--- src/rtl/dlfloat_pkg.sv ---
// dlfloat_pkg: DLFloat format defaults, flag indices, classify helpers and pipeline payload types
package dlfloat_pkg;
  localparam int DLF_EXP_W = 6;
  localparam int DLF_MAN_W = 9;
  localparam int DLF_BIAS = 31;
  localparam int DLF_TAG_W = 4;
  localparam int DLF_W = 1 + DLF_EXP_W + DLF_MAN_W;
  localparam int FLG_INV = 3;
  localparam int FLG_OVF = 2;
  localparam int FLG_UNF = 1;
  localparam int FLG_NX = 0;
  function automatic logic is_special(input logic [DLF_W-2:0] em);
    return &em;
  endfunction
  function automatic logic is_zero(input logic [DLF_W-2:0] em);
    return em[DLF_W-2 -: DLF_EXP_W] == '0;
  endfunction
  typedef struct packed {
    logic s;
    logic [DLF_EXP_W+1:0] e;
    logic [DLF_MAN_W:0] ma;
    logic [DLF_MAN_W:0] mb;
    logic special;
    logic inv;
    logic zero;
    logic rnd;
    logic [DLF_TAG_W-1:0] tag;
  } s1_t;
  typedef struct packed {
    logic s;
    logic [DLF_EXP_W+1:0] e;
    logic [2*DLF_MAN_W+1:0] prod;
    logic special;
    logic inv;
    logic zero;
    logic rnd;
    logic [DLF_TAG_W-1:0] tag;
  } s2_t;
endpackage

--- src/rtl/dlf_round_norm.sv ---
// dlf_round_norm: combinational normalise, round, exception select and pack
// ports: s/e/prod = sign, biased exponent (two's complement, EXP_W+2 bits), raw mantissa product;
//        rnd = 0 nearest-even / 1 truncate; special/inv/zero = operand class; z/flags = packed result
module dlf_round_norm
  import dlfloat_pkg::*;
#(
  parameter int EXP_W = DLF_EXP_W,
  parameter int MAN_W = DLF_MAN_W
) (
  input  logic                       s,
  input  logic [EXP_W+1:0]           e,
  input  logic [2*MAN_W+1:0]         prod,
  input  logic                       rnd,
  input  logic                       special,
  input  logic                       inv,
  input  logic                       zero,
  output logic [EXP_W+MAN_W:0]       z,
  output logic [3:0]                 flags
);
  localparam int W = 1 + EXP_W + MAN_W;
  localparam int PW = 2 * MAN_W + 2;
  localparam int EW = EXP_W + 2;
  localparam logic [EW-1:0] EMAX = EW'((1 << EXP_W) - 1);
  logic top, g, st, inc, c;
  logic [PW-1:0] pn;
  logic [MAN_W-1:0] man, mr;
  logic [EW-1:0] e2;
  always_comb begin
    top = prod[PW-1];
    pn = top ? prod : prod << 1;
    man = pn[PW-2 -: MAN_W];
    g = pn[MAN_W];
    st = |pn[MAN_W-1:0];
    inc = !rnd && g && (st || man[0]);
    {c, mr} = {1'b0, man} + (MAN_W+1)'(inc);
    e2 = e + EW'(top) + EW'(c);
    z = {s, e2[EXP_W-1:0], mr};
    flags = '0;
    if (special) begin
      z = {s, {(W-1){1'b1}}};
      flags[FLG_INV] = inv;
    end else if (zero) begin
      z = {s, {(W-1){1'b0}}};
    end else if (e2[EW-1] || e2 == '0) begin
      z = {s, {(W-1){1'b0}}};
      flags[FLG_UNF] = 1'b1;
      flags[FLG_NX] = 1'b1;
    end else if (e2 > EMAX || (e2 == EMAX && &mr)) begin
      // all-ones mantissa at the top exponent would encode SPECIAL, so it overflows too
      z = {s, {(W-1){1'b1}}};
      flags[FLG_OVF] = 1'b1;
      flags[FLG_NX] = 1'b1;
    end else begin
      flags[FLG_NX] = g || st;
    end
  end
endmodule

--- src/rtl/fp_mult_pipe.sv ---
// fp_mult_pipe: 3-stage valid/ready DLFloat multiplier with tag passthrough and IEEE-style flags
// ports: in_valid/in_ready/in_a/in_b/in_tag/rnd_mode = operand side;
//        out_valid/out_ready/out_z/out_tag/out_flags = result side, flags {inv,ovf,unf,nx}
module fp_mult_pipe
  import dlfloat_pkg::*;
#(
  parameter int EXP_W = DLF_EXP_W,
  parameter int MAN_W = DLF_MAN_W,
  parameter int BIAS = DLF_BIAS,
  parameter int TAG_W = DLF_TAG_W
) (
  input  logic                   clk,
  input  logic                   rst_n,
  input  logic                   in_valid,
  output logic                   in_ready,
  input  logic [EXP_W+MAN_W:0]   in_a,
  input  logic [EXP_W+MAN_W:0]   in_b,
  input  logic [TAG_W-1:0]       in_tag,
  input  logic                   rnd_mode,
  output logic                   out_valid,
  input  logic                   out_ready,
  output logic [EXP_W+MAN_W:0]   out_z,
  output logic [TAG_W-1:0]       out_tag,
  output logic [3:0]             out_flags
);
  localparam int W = 1 + EXP_W + MAN_W;
  localparam int EW = EXP_W + 2;
  localparam int PW = 2 * MAN_W + 2;
  s1_t s1, n1;
  s2_t s2, n2;
  logic v1, v2, v3, ld1, ld2, ld3;
  logic sp_a, sp_b, z_a, z_b;
  logic [W-1:0] z3;
  logic [3:0] f3;
  assign ld3 = !v3 || out_ready;
  assign ld2 = !v2 || ld3;
  assign ld1 = !v1 || ld2;
  assign in_ready = ld1;
  assign out_valid = v3;
  always_comb begin
    sp_a = is_special(in_a[W-2:0]);
    sp_b = is_special(in_b[W-2:0]);
    z_a = is_zero(in_a[W-2:0]);
    z_b = is_zero(in_b[W-2:0]);
    n1.s = in_a[W-1] ^ in_b[W-1];
    n1.e = EW'(in_a[W-2 -: EXP_W]) + EW'(in_b[W-2 -: EXP_W]) - EW'(BIAS);
    n1.ma = {1'b1, in_a[MAN_W-1:0]};
    n1.mb = {1'b1, in_b[MAN_W-1:0]};
    n1.special = sp_a || sp_b;
    n1.inv = (sp_a && z_b) || (sp_b && z_a);
    n1.zero = z_a || z_b;
    n1.rnd = rnd_mode;
    n1.tag = in_tag;
    n2.s = s1.s;
    n2.e = s1.e;
    n2.prod = PW'(s1.ma) * PW'(s1.mb);
    n2.special = s1.special;
    n2.inv = s1.inv;
    n2.zero = s1.zero;
    n2.rnd = s1.rnd;
    n2.tag = s1.tag;
  end
  dlf_round_norm #(.EXP_W(EXP_W), .MAN_W(MAN_W)) u_rn (
    .s(s2.s), .e(s2.e), .prod(s2.prod), .rnd(s2.rnd),
    .special(s2.special), .inv(s2.inv), .zero(s2.zero),
    .z(z3), .flags(f3)
  );
  always_ff @(posedge clk or negedge rst_n) begin
    if (!rst_n) begin
      v1 <= 1'b0;
      v2 <= 1'b0;
      v3 <= 1'b0;
      s1 <= '0;
      s2 <= '0;
      out_z <= '0;
      out_tag <= '0;
      out_flags <= '0;
    end else begin
      if (ld1) v1 <= in_valid;
      if (ld1 && in_valid) s1 <= n1;
      if (ld2) v2 <= v1;
      if (ld2 && v1) s2 <= n2;
      if (ld3) v3 <= v2;
      if (ld3 && v2) begin
        out_z <= z3;
        out_tag <= s2.tag;
        out_flags <= f3;
      end
    end
  end
endmodule

--- config.mk ---
export PLATFORM = ihp-sg13g2
export DESIGN_NAME = fp_mult_pipe
export DESIGN_NICKNAME = d
export VERILOG_FILES = /design/src/rtl/dlfloat_pkg.sv /design/src/rtl/dlf_round_norm.sv /design/src/rtl/fp_mult_pipe.sv
export SDC_FILE = /design/constraint.sdc
export NUM_CORES = 1
export LEC_CHECK = 0
export CELL_PAD_IN_SITES_DETAIL_PLACEMENT = 1
export CELL_PAD_IN_SITES_GLOBAL_PLACEMENT = 1
export CORE_ASPECT_RATIO = 2
export CORE_MARGIN = 30
export CORE_UTILIZATION = 45
export DETAILED_ROUTE_END_ITERATION = 16
export DONT_BUFFER_PORTS = 1
export PLACE_DENSITY_LB_ADDON = 0.1
export SETUP_SLACK_MARGIN = 0.05
export SYNTH_ARGS = -nofsm -noshare
export SYNTH_HDL_FRONTEND = slang
export SYNTH_SLANG_ARGS = --single-unit
--- constraint.sdc ---
create_clock -name clk -period 6.77 [get_ports clk]
set_input_delay 0 -clock clk [delete_from_list [all_inputs] [get_ports clk]]
set_output_delay 0 -clock clk [all_outputs]
set_load 0.05 [all_outputs]
# Word-level counts from Yosys, hierarchy flattened
# Cells that the tools add are included.
# totals
input_bits	41
ff_bits	101
word_cells	74
output_inout_bits	26
# op_classes
n_mux	13
magnitude_cmp	1
n_addsub	5
n_bitwise	1
reduce_logical	29
eq_ne	1
multipliers	1
# ops
cell	count
15-bit 2-to-1 mux	4
15-bit AND reduction	2
10-bit by 10-bit multiplier with 20-bit output	1
19-bit 2-to-1 mux	1
8-bit by 1-bit adder with 8-bit output	2
6-bit logical NOT	2
9-bit by 1-bit adder with 10-bit output	1
1-bit logical OR	10
9-bit AND reduction	1
9-bit OR reduction	1
8-bit by 6-bit equality test with 1-bit output (second input constant)	1
8-bit by 6-bit greater-than comparator with 1-bit output (second input constant)	1
1-bit logical AND	8
8-bit logical NOT	1
7-bit by 5-bit subtractor with 8-bit output (second input constant)	1
6-bit by 6-bit adder with 7-bit output	1
1-bit 2-to-1 mux	6
3-bit 2-to-1 mux	2
1-bit logical NOT	4
1-bit XOR	1

# Logic depth before layout (Yosys ltp)
# Gate-level depths: netlist of the first run.
# logic_depth
ltp_word	13
ltp_mapped	21
depth_no_buf	16

# By module
# From an unflattened synthesis of the first run, not the netlist that was laid out.
# unflattened
cells_unflattened	1331
area_unflattened_um2	18075.4
# modules_own_cells
mod	seq_area_each_um2	n_inst	cells_each	area_per_inst_um2
fp_mult_pipe	4898.9	1	1144	16183.4
dlf_round_norm	0.0	1	187	1892.1

# Worst setup path after synthesis of the first run
# OpenSTA, ideal clock, no wires.
# synth_path
path_kind	flip-flop to flip-flop
startpoint	register s1[13] in the netlist's numbering
endpoint	register s2[27] in the netlist's numbering
stages_incl_launch_ff	21
t_arrival_ns	2.562
synth_period_minus_slack_ns	2.681
slack_ns	4.089
path_buffers	4
setup_ns	0.119
required_ns	6.651
cell_sequence	dfrbpq_1 > buf_16 > buf_2 > nand2_1 > xnor2_1 > xnor2_1 > xor2_1 > xnor2_1 > buf_1 > mux2_1 > or2_1 > xnor2_1 > and2_1 > buf_1 > a21o_1 > a21o_1 > o21ai_1 > a21oi_2 > o21ai_1 > a21oi_2 > a21o_1
# synth_between
elab_chain_len	1
# synth_lines
item	line	rtl
from (decl)	fp_mult_pipe.sv:29	s1_t s1, n1;
from (signal assigned)	fp_mult_pipe.sv:80	if (ld1 && in_valid) s1 <= n1;
10-bit by 10-bit multiplier with 20-bit output	fp_mult_pipe.sv:56	n2.prod = PW'(s1.ma) * PW'(s1.mb);
to (signal assigned)	fp_mult_pipe.sv:82	if (ld2 && v1) s2 <= n2;
to (decl)	fp_mult_pipe.sv:30	s2_t s2, n2;
# Every way passes these cells.
# A chain may end at the register's enable or synchronous reset.

# Worst setup path after layout of the first run
# layout_path
startpoint	register s1[20] in the netlist's numbering
endpoint	register s2[27] in the netlist's numbering
# Same word-level chain as after synthesis.

==> metrics.csv, run 1 <==
stage;metric;value;unit
synth;yosysTopAreaCell;dfrbpq_1;
critical_path;critPathRequiredTime;6.95;ns
synth;synth_mux_area_share;7.63;%
timing;maxSlewHeadroom;79.0;%
route;drt-initial-drc-count;410;
place;dpl_cell_area;0.0167;mm^2
route;avgRoutedWirePerCell;29.9;um
clock_tree;tritoncts;built;
clock_tree;postCtsSetupBuffers;0;
layout;layout-drive-gt1-share;2.03;%
hold_path;hold_path.class;in -> reg;
layout;n_antenna_cell;0;
synth;synth_xor_xnor_area_share;15.3;%
pwr;combPwrFrac;57.9;%
synth;synth.area.top_cells;dfrbpq_1, xnor2_1, nand2_1;
critical_path;crit_buf_inv;3;
pwr;power.total;4.29;mW
die;die_height;336;um
critical_path;crit_family;compound AO/OA/AOI/OAI gates;
synth;yosysSeqAreaShare;28.6;%
pwr;p_sw;1.81;mW
timing;setup-tns-final;0;ns
timing;period_needed;3.75;ns
global_route;globalRoute.totalOverflow;0;
synth;yosys.area_share.simple;23.9;%
die;die_w;198;um
clock_tree;cts_max_path_buffers;2;
global_route;grt_pass1_wl;60100;um
synth;synth_top_area_share;28.6;%
pwr;swShare;42.3;%
pwr;irDropWorstVdd;0.00621;V
die;rows;72;
pwr;seqPwrFrac;29.3;%
synth;synth.cell_area;0.0171;mm^2
global_route;grt_pass1_vias;8537;
clock_tree;clk-insertion-delay-late;0.30;ns
synth;synth_comb_area_leader;simple AND/OR/NAND/NOR gates;
clock_tree;cts_buffers;17;
timing;drv_fanout;1;
die;dieArea;0.0665;mm^2
synth;yosysUniqueCellTypes;34;
pwr;p_leak;1170;nW
clock_tree;postCtsHoldBufs;46;
critical_path;slowest_delay;0.40;ns
layout;final_cells;1333;
route;totalWireLength;39900;um
timing;fmax;266;MHz
clock_tree;clock_sinks;100;
timing;slew_violations;0;
critical_path;slowest_stage;a221oi_1;
layout;design_area;0.0183;mm^2
clock_tree;cts.repair.resized;0;
die;initial_core_util;45.8;%
run_status;status;finished with violations;
pwr;power_frac_clock;12.8;%
route;metal2_length;25300;um
critical_path;r2r_start;s1[20];
hold_path;hold_depth;3;
critical_path;ff2ff_setup_slack;3.02;ns
synth;synth_compound_area_share;17.0;%
die;core_area;0.0374;mm^2
critical_path;crit_path_end_kind;register;
run_status;failed_checks;max-fanout violations;
layout;post-route-util;49.1;%
place;io_buffer_count;0;
critical_path;critical_path_class;reg -> reg;
hold_path;hp-start;in_b[11];
critical_path;cp_max_fo;8;
timing;rsz0062_at_grt;no;
critical_path;worstSetupStartpointType;register;
place;hpwl;31400;um
clock_tree;clkTransAtPathRegs;0.03;ns
timing;setup_viol;0;
hold_path;whs_endpoint;n2[30];
synth;yosysWarnings;1;
route;final_antenna_net_count;0;
pwr;p_int;2.48;mW
global_route;grt_usage;7.86;%
timing;tightest_slew;0.528;ns
critical_path;crit_chain;buf_1 -> buf_1 -> buf_1 -> nand2_1 -> xor2_1 -> xnor2_1 -> xnor2_1 -> xnor2_1 -> mux2_1 -> nand4_1 -> nand2b_1 -> mux2_1 -> and2_1 -> a221oi_1 -> o21ai_1 -> a21oi_2 -> o21ai_1 -> a21oi_2 -> a21o_1;
synth;synth_seq_cells;100;
synth;syn_avg_cell_area;13.5;um^2
die;n_tap_cell;0;
timing;skew;0.0110;ns
clock_tree;cts_root_buffer;buf_8;
layout;final_nets;1364;
synth;synthCells;1272;
critical_path;r2r_end;s2[27];
route;vias;8739;
critical_path;rr_worst_depth;19;
timing;finalHoldViolations;0;
place;gp_congestion;0.499;
layout;nFillCells;2646;
route;dr_wl_metal4;1850;um
place;dpl.cell_count;1242;
route;wl_metal3;12800;um
global_route;grt_max_degree;71;
pwr;powerDensity;234;mW/mm^2
global_route;antenna_found_initial;0;
layout;syn_to_final_growth;7.12;%
die;io_pins;67;
route;drt_first_pass_iters;5;
route;drc;0;
clock_tree;htree_levels;4;
critical_path;cp.arrival;3.94;ns
synth;syn_nets;1313;
timing;fin_crit_sh;55.4;%
route;vias_per_cell;6.56;
job;maxCapViolCount;0;
-- layout by cell type (no fill, tap or decap), drive strengths merged, types with 36 or more instances in the layout --
master / netlist / final
xor2: 61 / 61
o21ai: 124 / 124
inv: 51 / 63
dfrbpq: 100 / 100
and2: 36 / 36
mux2: 72 / 72
nand2: 187 / 187
nor2: 63 / 63
dlygate4sd3: 0 / 46
buf: 107 / 110
xnor2: 119 / 119
a21oi: 74 / 74
-- synth_stat cells (all sizes together) --
library cell  instances
a21o                 34
a21oi                74
a221oi               21
a22oi                33
and2                 36
and3                  6
and4                  5
buf                 107
dfrbpq              100
inv                  51
mux2                 72
nand2               187
nand2b               30
nand3                31
nand3b                3
nand4                29
nor2                 63
nor2b                17
nor3                 29
nor4                 12
o21ai               124
or2                  19
or3                   5
or4                   4
xnor2               119
xor2                 61
-- power by group through the flow --
stage | Sequential (mW) | Clock, mW | Combinational [mW]
2_1_floorplan | 1.19 | 0 | 2.07
3_3_place_gp | 1.27 | 0 | 2.42
3_5_place_dp | 1.27 | 0 | 2.47
4_1_cts | 1.27 | 0.560 | 2.50
5_1_grt | 1.28 | 0.579 | 2.79
6_report | 1.26 | 0.548 | 2.49
-- worst max path at each step --
stage	start	depth (start not counted)	slack, ns	end
after CTS	s1[20]	19	3.01	s2[27]
final	s1[20]	19	3.02	s2[27]
after floorplan	s1[13]	20	4.09	s2[27]
after detailed placement	s1[20]	19	3.05	s2[27]
after global placement	s1[20]	19	3.16	s2[27]
after global routing	s1[20]	19	2.68	s2[27]
-- kinds of logic (layout without fill, tap and decap cells) --
group,after synthesis,count (layout)
and+or+nand+nor,476,476
AOI/OAI and AO/OA,286,286
xor gates and xnor gates,180,180
buffers and inverters,158,219
DFF,100,100
muxes,72,72
-- per-layer routing --
metal	track usage, %	vias to the layer above	share of wire (%)
Metal3	8.74	226	32
Metal2	24.0	3998	63
Metal5	0	-	0
Metal4	0.505	0	4.6
Metal1	-	4515	-
-- registers in the layout, summed over array words and instances (netlist names) --
register / count
n2: 17
out_z: 16
s1: 19
s2: 37
out_valid: 1
out_tag: 4
out_flags: 4
v2: 1
v1: 1
-- worst register-to-register path: stages, from the launching register on --
cell and delay, ns:
dfrbpq_1 0.22, buf_1 0.16, buf_1 0.22, buf_1 0.18, nand2_1 0.10, xor2_1 0.25
xnor2_1 0.25, xnor2_1 0.15, xnor2_1 0.24, mux2_1 0.16, nand4_1 0.22, nand2b_1 0.16
mux2_1 0.13, and2_1 0.10, a221oi_1 0.40, o21ai_1 0.27, a21oi_2 0.15, o21ai_1 0.09
a21oi_2 0.09, a21o_1 0.11
-- area by class of cell --
class | count | area, um^2 | share of cell area, %
clock buffer | 17 | 749 | 4.09
sequential | 100 | 4900 | 26.7
inverter | 51 | 278 | 1.51
multi-input combinational | 1014 | 10900 | 59.5
timing repair buffer | 139 | 1430 | 7.78
clock inverter | 12 | 65.3 | 0.356
-- metrics by stage --
step / setup slack, ns / hold WS [ns]
4_1_cts: 3.01 / 0.00553
3_3_place_gp: 3.16 / 0.102
5_1_grt: 2.68 / 0.0122
6_report: 3.02 / 0.000426
3_5_place_dp: 3.05 / 0.105
2_1_floorplan: 4.09 / 0.0968
Note: power is estimated with default switching activity, not from simulation.
==> inputs of run 2 (changes only) <==
clock period = 3.8 ns   (was 6.77 ns; I/O delays follow)
==> metrics.csv, run 2 (same netlist as run 1, synthesis figures left out) <==
stage;metric;value;unit;change
job;maxCapViolCount;0;;unchanged
critical_path;ff2ff_setup_slack;0.49;ns;-2.53 ns
layout;largest_reg_flops;37;;unchanged
global_route;grt_usage;7.98;%;+0.12 points
route;avgRoutedWirePerCell;29.7;um;-0.79%
clock_tree;cts_max_path_buffers;2;;unchanged
run_status;status;finished with violations;;
layout;regMostFlops;s2;;
pwr;combPwrFrac;58.1;%;+0.2 points
layout;mostFrequentLayoutCells;nand2_1, o21ai_1, xnor2_1;;
clock_tree;cts_root_buffer;buf_8;;
route;vias;8850;;+1.3%
timing;slew_violations;0;;unchanged
place;dp_slack;0.455;ns;-2.59 ns
clock_tree;clk-insertion-delay-late;0.31;ns;about the same
place;dpl.cell_count;1249;;+0.56%
critical_path;rr_worst_depth;17;;-2
critical_path;r2r_start;s1[10];;
layout;layout_commonest_cell;nand2_1;;
timing;setup_ws;0.485;ns;-2.53 ns
timing;fmax;302;MHz;+13%
global_route;grt_pass1_wl;61000;um;+1.4%
hold_path;hp-start;in_b[13];;
place;io_buffer_count;0;;unchanged
pwr;p_int;4.44;mW;+79%
critical_path;cp.arrival;3.50;ns;-0.44 ns
hold_path;hold_depth;4;;+1
route;dr_wl_metal4;2280;um;+23%
clock_tree;clkTransAtPathRegs;0.03;ns;about the same
global_route;grt_max_degree;78;;+9.9%
route;wl_metal3;13100;um;+2.6%
timing;fin_crit_sh;87.2;%;+32 points
timing;holdWs;0.0155;ns;+0.0150 ns
timing;setup_viol;0;;unchanged
route;drc;0;;unchanged
critical_path;r2r_end;s2[27];;
layout;layout-drive-gt1-share;2.45;%;+0.42 points
layout;final_nets;1379;;+1.1%
die;rows;72;;unchanged
critical_path;worstSetupStartpointType;register;;
place;gp_congestion;0.502;;+0.46%
pwr;powerDensity;415;mW/mm^2;+77%
hold_path;hold_path.class;in -> reg;;
critical_path;crit_path_end_kind;register;;
clock_tree;htree_levels;4;;unchanged
die;die_w;198;um;unchanged
route;metal2_length;24700;um;-2.5%
timing;rsz0062_at_grt;no;;
layout;nFillCells;2659;;+0.49%
route;final_antenna_net_count;0;;unchanged
timing;period_needed;3.31;ns;-0.439 ns
pwr;power.total;7.68;mW;+79%
die;dieArea;0.0665;mm^2;unchanged
pwr;seqPwrFrac;29.2;%;about the same
place;hpwl;31600;um;+0.64%
route;totalWireLength;40000;um;+0.32%
route;drt_first_pass_iters;5;;unchanged
timing;drv_fanout;1;;unchanged
die;core_area;0.0374;mm^2;unchanged
pwr;p_sw;3.24;mW;+79%
die;n_tap_cell;0;;unchanged
clock_tree;clock_sinks;100;;unchanged
timing;finalHoldViolations;0;;unchanged
layout;syn_to_final_growth;8.12;%;
run_status;failed_checks;max-fanout violations;;
die;io_pins;67;;unchanged
die;die_height;336;um;unchanged
critical_path;critical_path_class;reg -> reg;;
clock_tree;cts_buffers;17;;unchanged
global_route;grt_pass1_vias;8618;;+0.95%
pwr;irDropWorstVdd;0.0115;V;+86%
hold_path;whs_endpoint;n2[33];;
critical_path;critPathRequiredTime;3.98;ns;-2.97 ns
die;initial_core_util;45.8;%;unchanged
timing;skew;0.0129;ns;+0.00192 ns
timing;setup-tns-final;0;ns;unchanged
pwr;p_leak;1160;nW;-0.94%
global_route;antenna_found_initial;0;;unchanged
global_route;globalRoute.totalOverflow;0;;unchanged
route;vias_per_cell;6.57;;+0.14%
pwr;swShare;42.2;%;-0.067 points
layout;final_cells;1348;;+1.1%
clock_tree;tritoncts;built;;
layout;n_antenna_cell;0;;unchanged
pwr;power_frac_clock;12.7;%;about the same
critical_path;cp_max_fo;8;;unchanged
timing;tightest_slew;0.522;ns;-0.00544 ns
route;drt-initial-drc-count;503;;+23%
timing;maxSlewHeadroom;79.2;%;+0.22 points
-- run 2: changes by cell type in the layout (fill, tap and decap cells not counted), sizes merged --
cell         previous run  this run
buf                   110       120
dlygate4sd3            46        51
-- run 2: worst max-delay path by stage --
stage / startpoint / endpoint / slack [ns] / depth (start not counted)
after CTS: s1[10] / s2[26] / 0.45 / 17
after floorplan: s1[13] / s2[27] / 1.12 / 20
after global placement: s1[10] / s2[26] / 0.59 / 17
after detailed placement: s1[10] / s2[26] / 0.46 / 17
final: s1[10] / s2[27] / 0.49 / 17
after global routing: s1[10] / s2[25] / 0.11 / 17
-- run 2: repair_timing --
item | 4_1_cts | 5_1_grt
resized for setup | 0 | 0
setup endpoints to repair | 0 | 2
hold buffers | 51 | 0
hold endpoints to repair | 115 | 0
setup buffers | 0 | 2
-- run 2: area by class of cell --
class                           count  area, um^2  share of cell area [%]
Timing Repair Buffer              154        1600                    8.63
Clock buffer                       17         749                    4.05
Multi-Input combinational cell   1014       10900                    59.0
Sequential cell                   100        4900                    26.5
Inverter                           51         278                    1.50
Clock inverter                     12        65.3                   0.353
-- run 2: power groups by stage --
stage	Sequential, mW	Clock (mW)	Combinational [mW]
after global routing	2.29	1.03	5.00
after CTS	2.26	0.994	4.46
final	2.24	0.975	4.46
after floorplan	2.12	0	3.69
after global placement	2.26	0	4.33
after detailed placement	2.27	0	4.39
-- run 2: layer usage --
layer | vias to the layer above | GRT usage, % | share of wire, %
Metal4 | 0 | 0.438 | 5.7
Metal1 | 4547 | - | -
Metal2 | 4084 | 24.3 | 62
Metal3 | 219 | 8.94 | 33
Metal5 | - | 0 | 0
-- run 2: per-stage QoR --
stage	utilization [%]	instance area [um^2]
3_3_place_gp	44.8	16700
4_1_cts	49.2	18400
6_report	49.5	18500
2_1_floorplan	-	17100
5_1_grt	49.5	18500
3_5_place_dp	44.8	16700
-- run 2: worst max-delay path, cell delays in order, from the launching register on --
cell and delay [ns]:
dfrbpq_1 0.26, buf_1 0.21, a22oi_1 0.12, o21ai_1 0.19, xor2_1 0.16, xnor2_1 0.20, xor2_1 0.23, xnor2_1 0.18
mux2_1 0.22, nand2b_1 0.17, nor3_1 0.17, nor4_2 0.10, a221oi_1 0.33, o21ai_1 0.23, a21oi_2 0.14, o21ai_1 0.09
a21oi_2 0.09, a21o_1 0.11
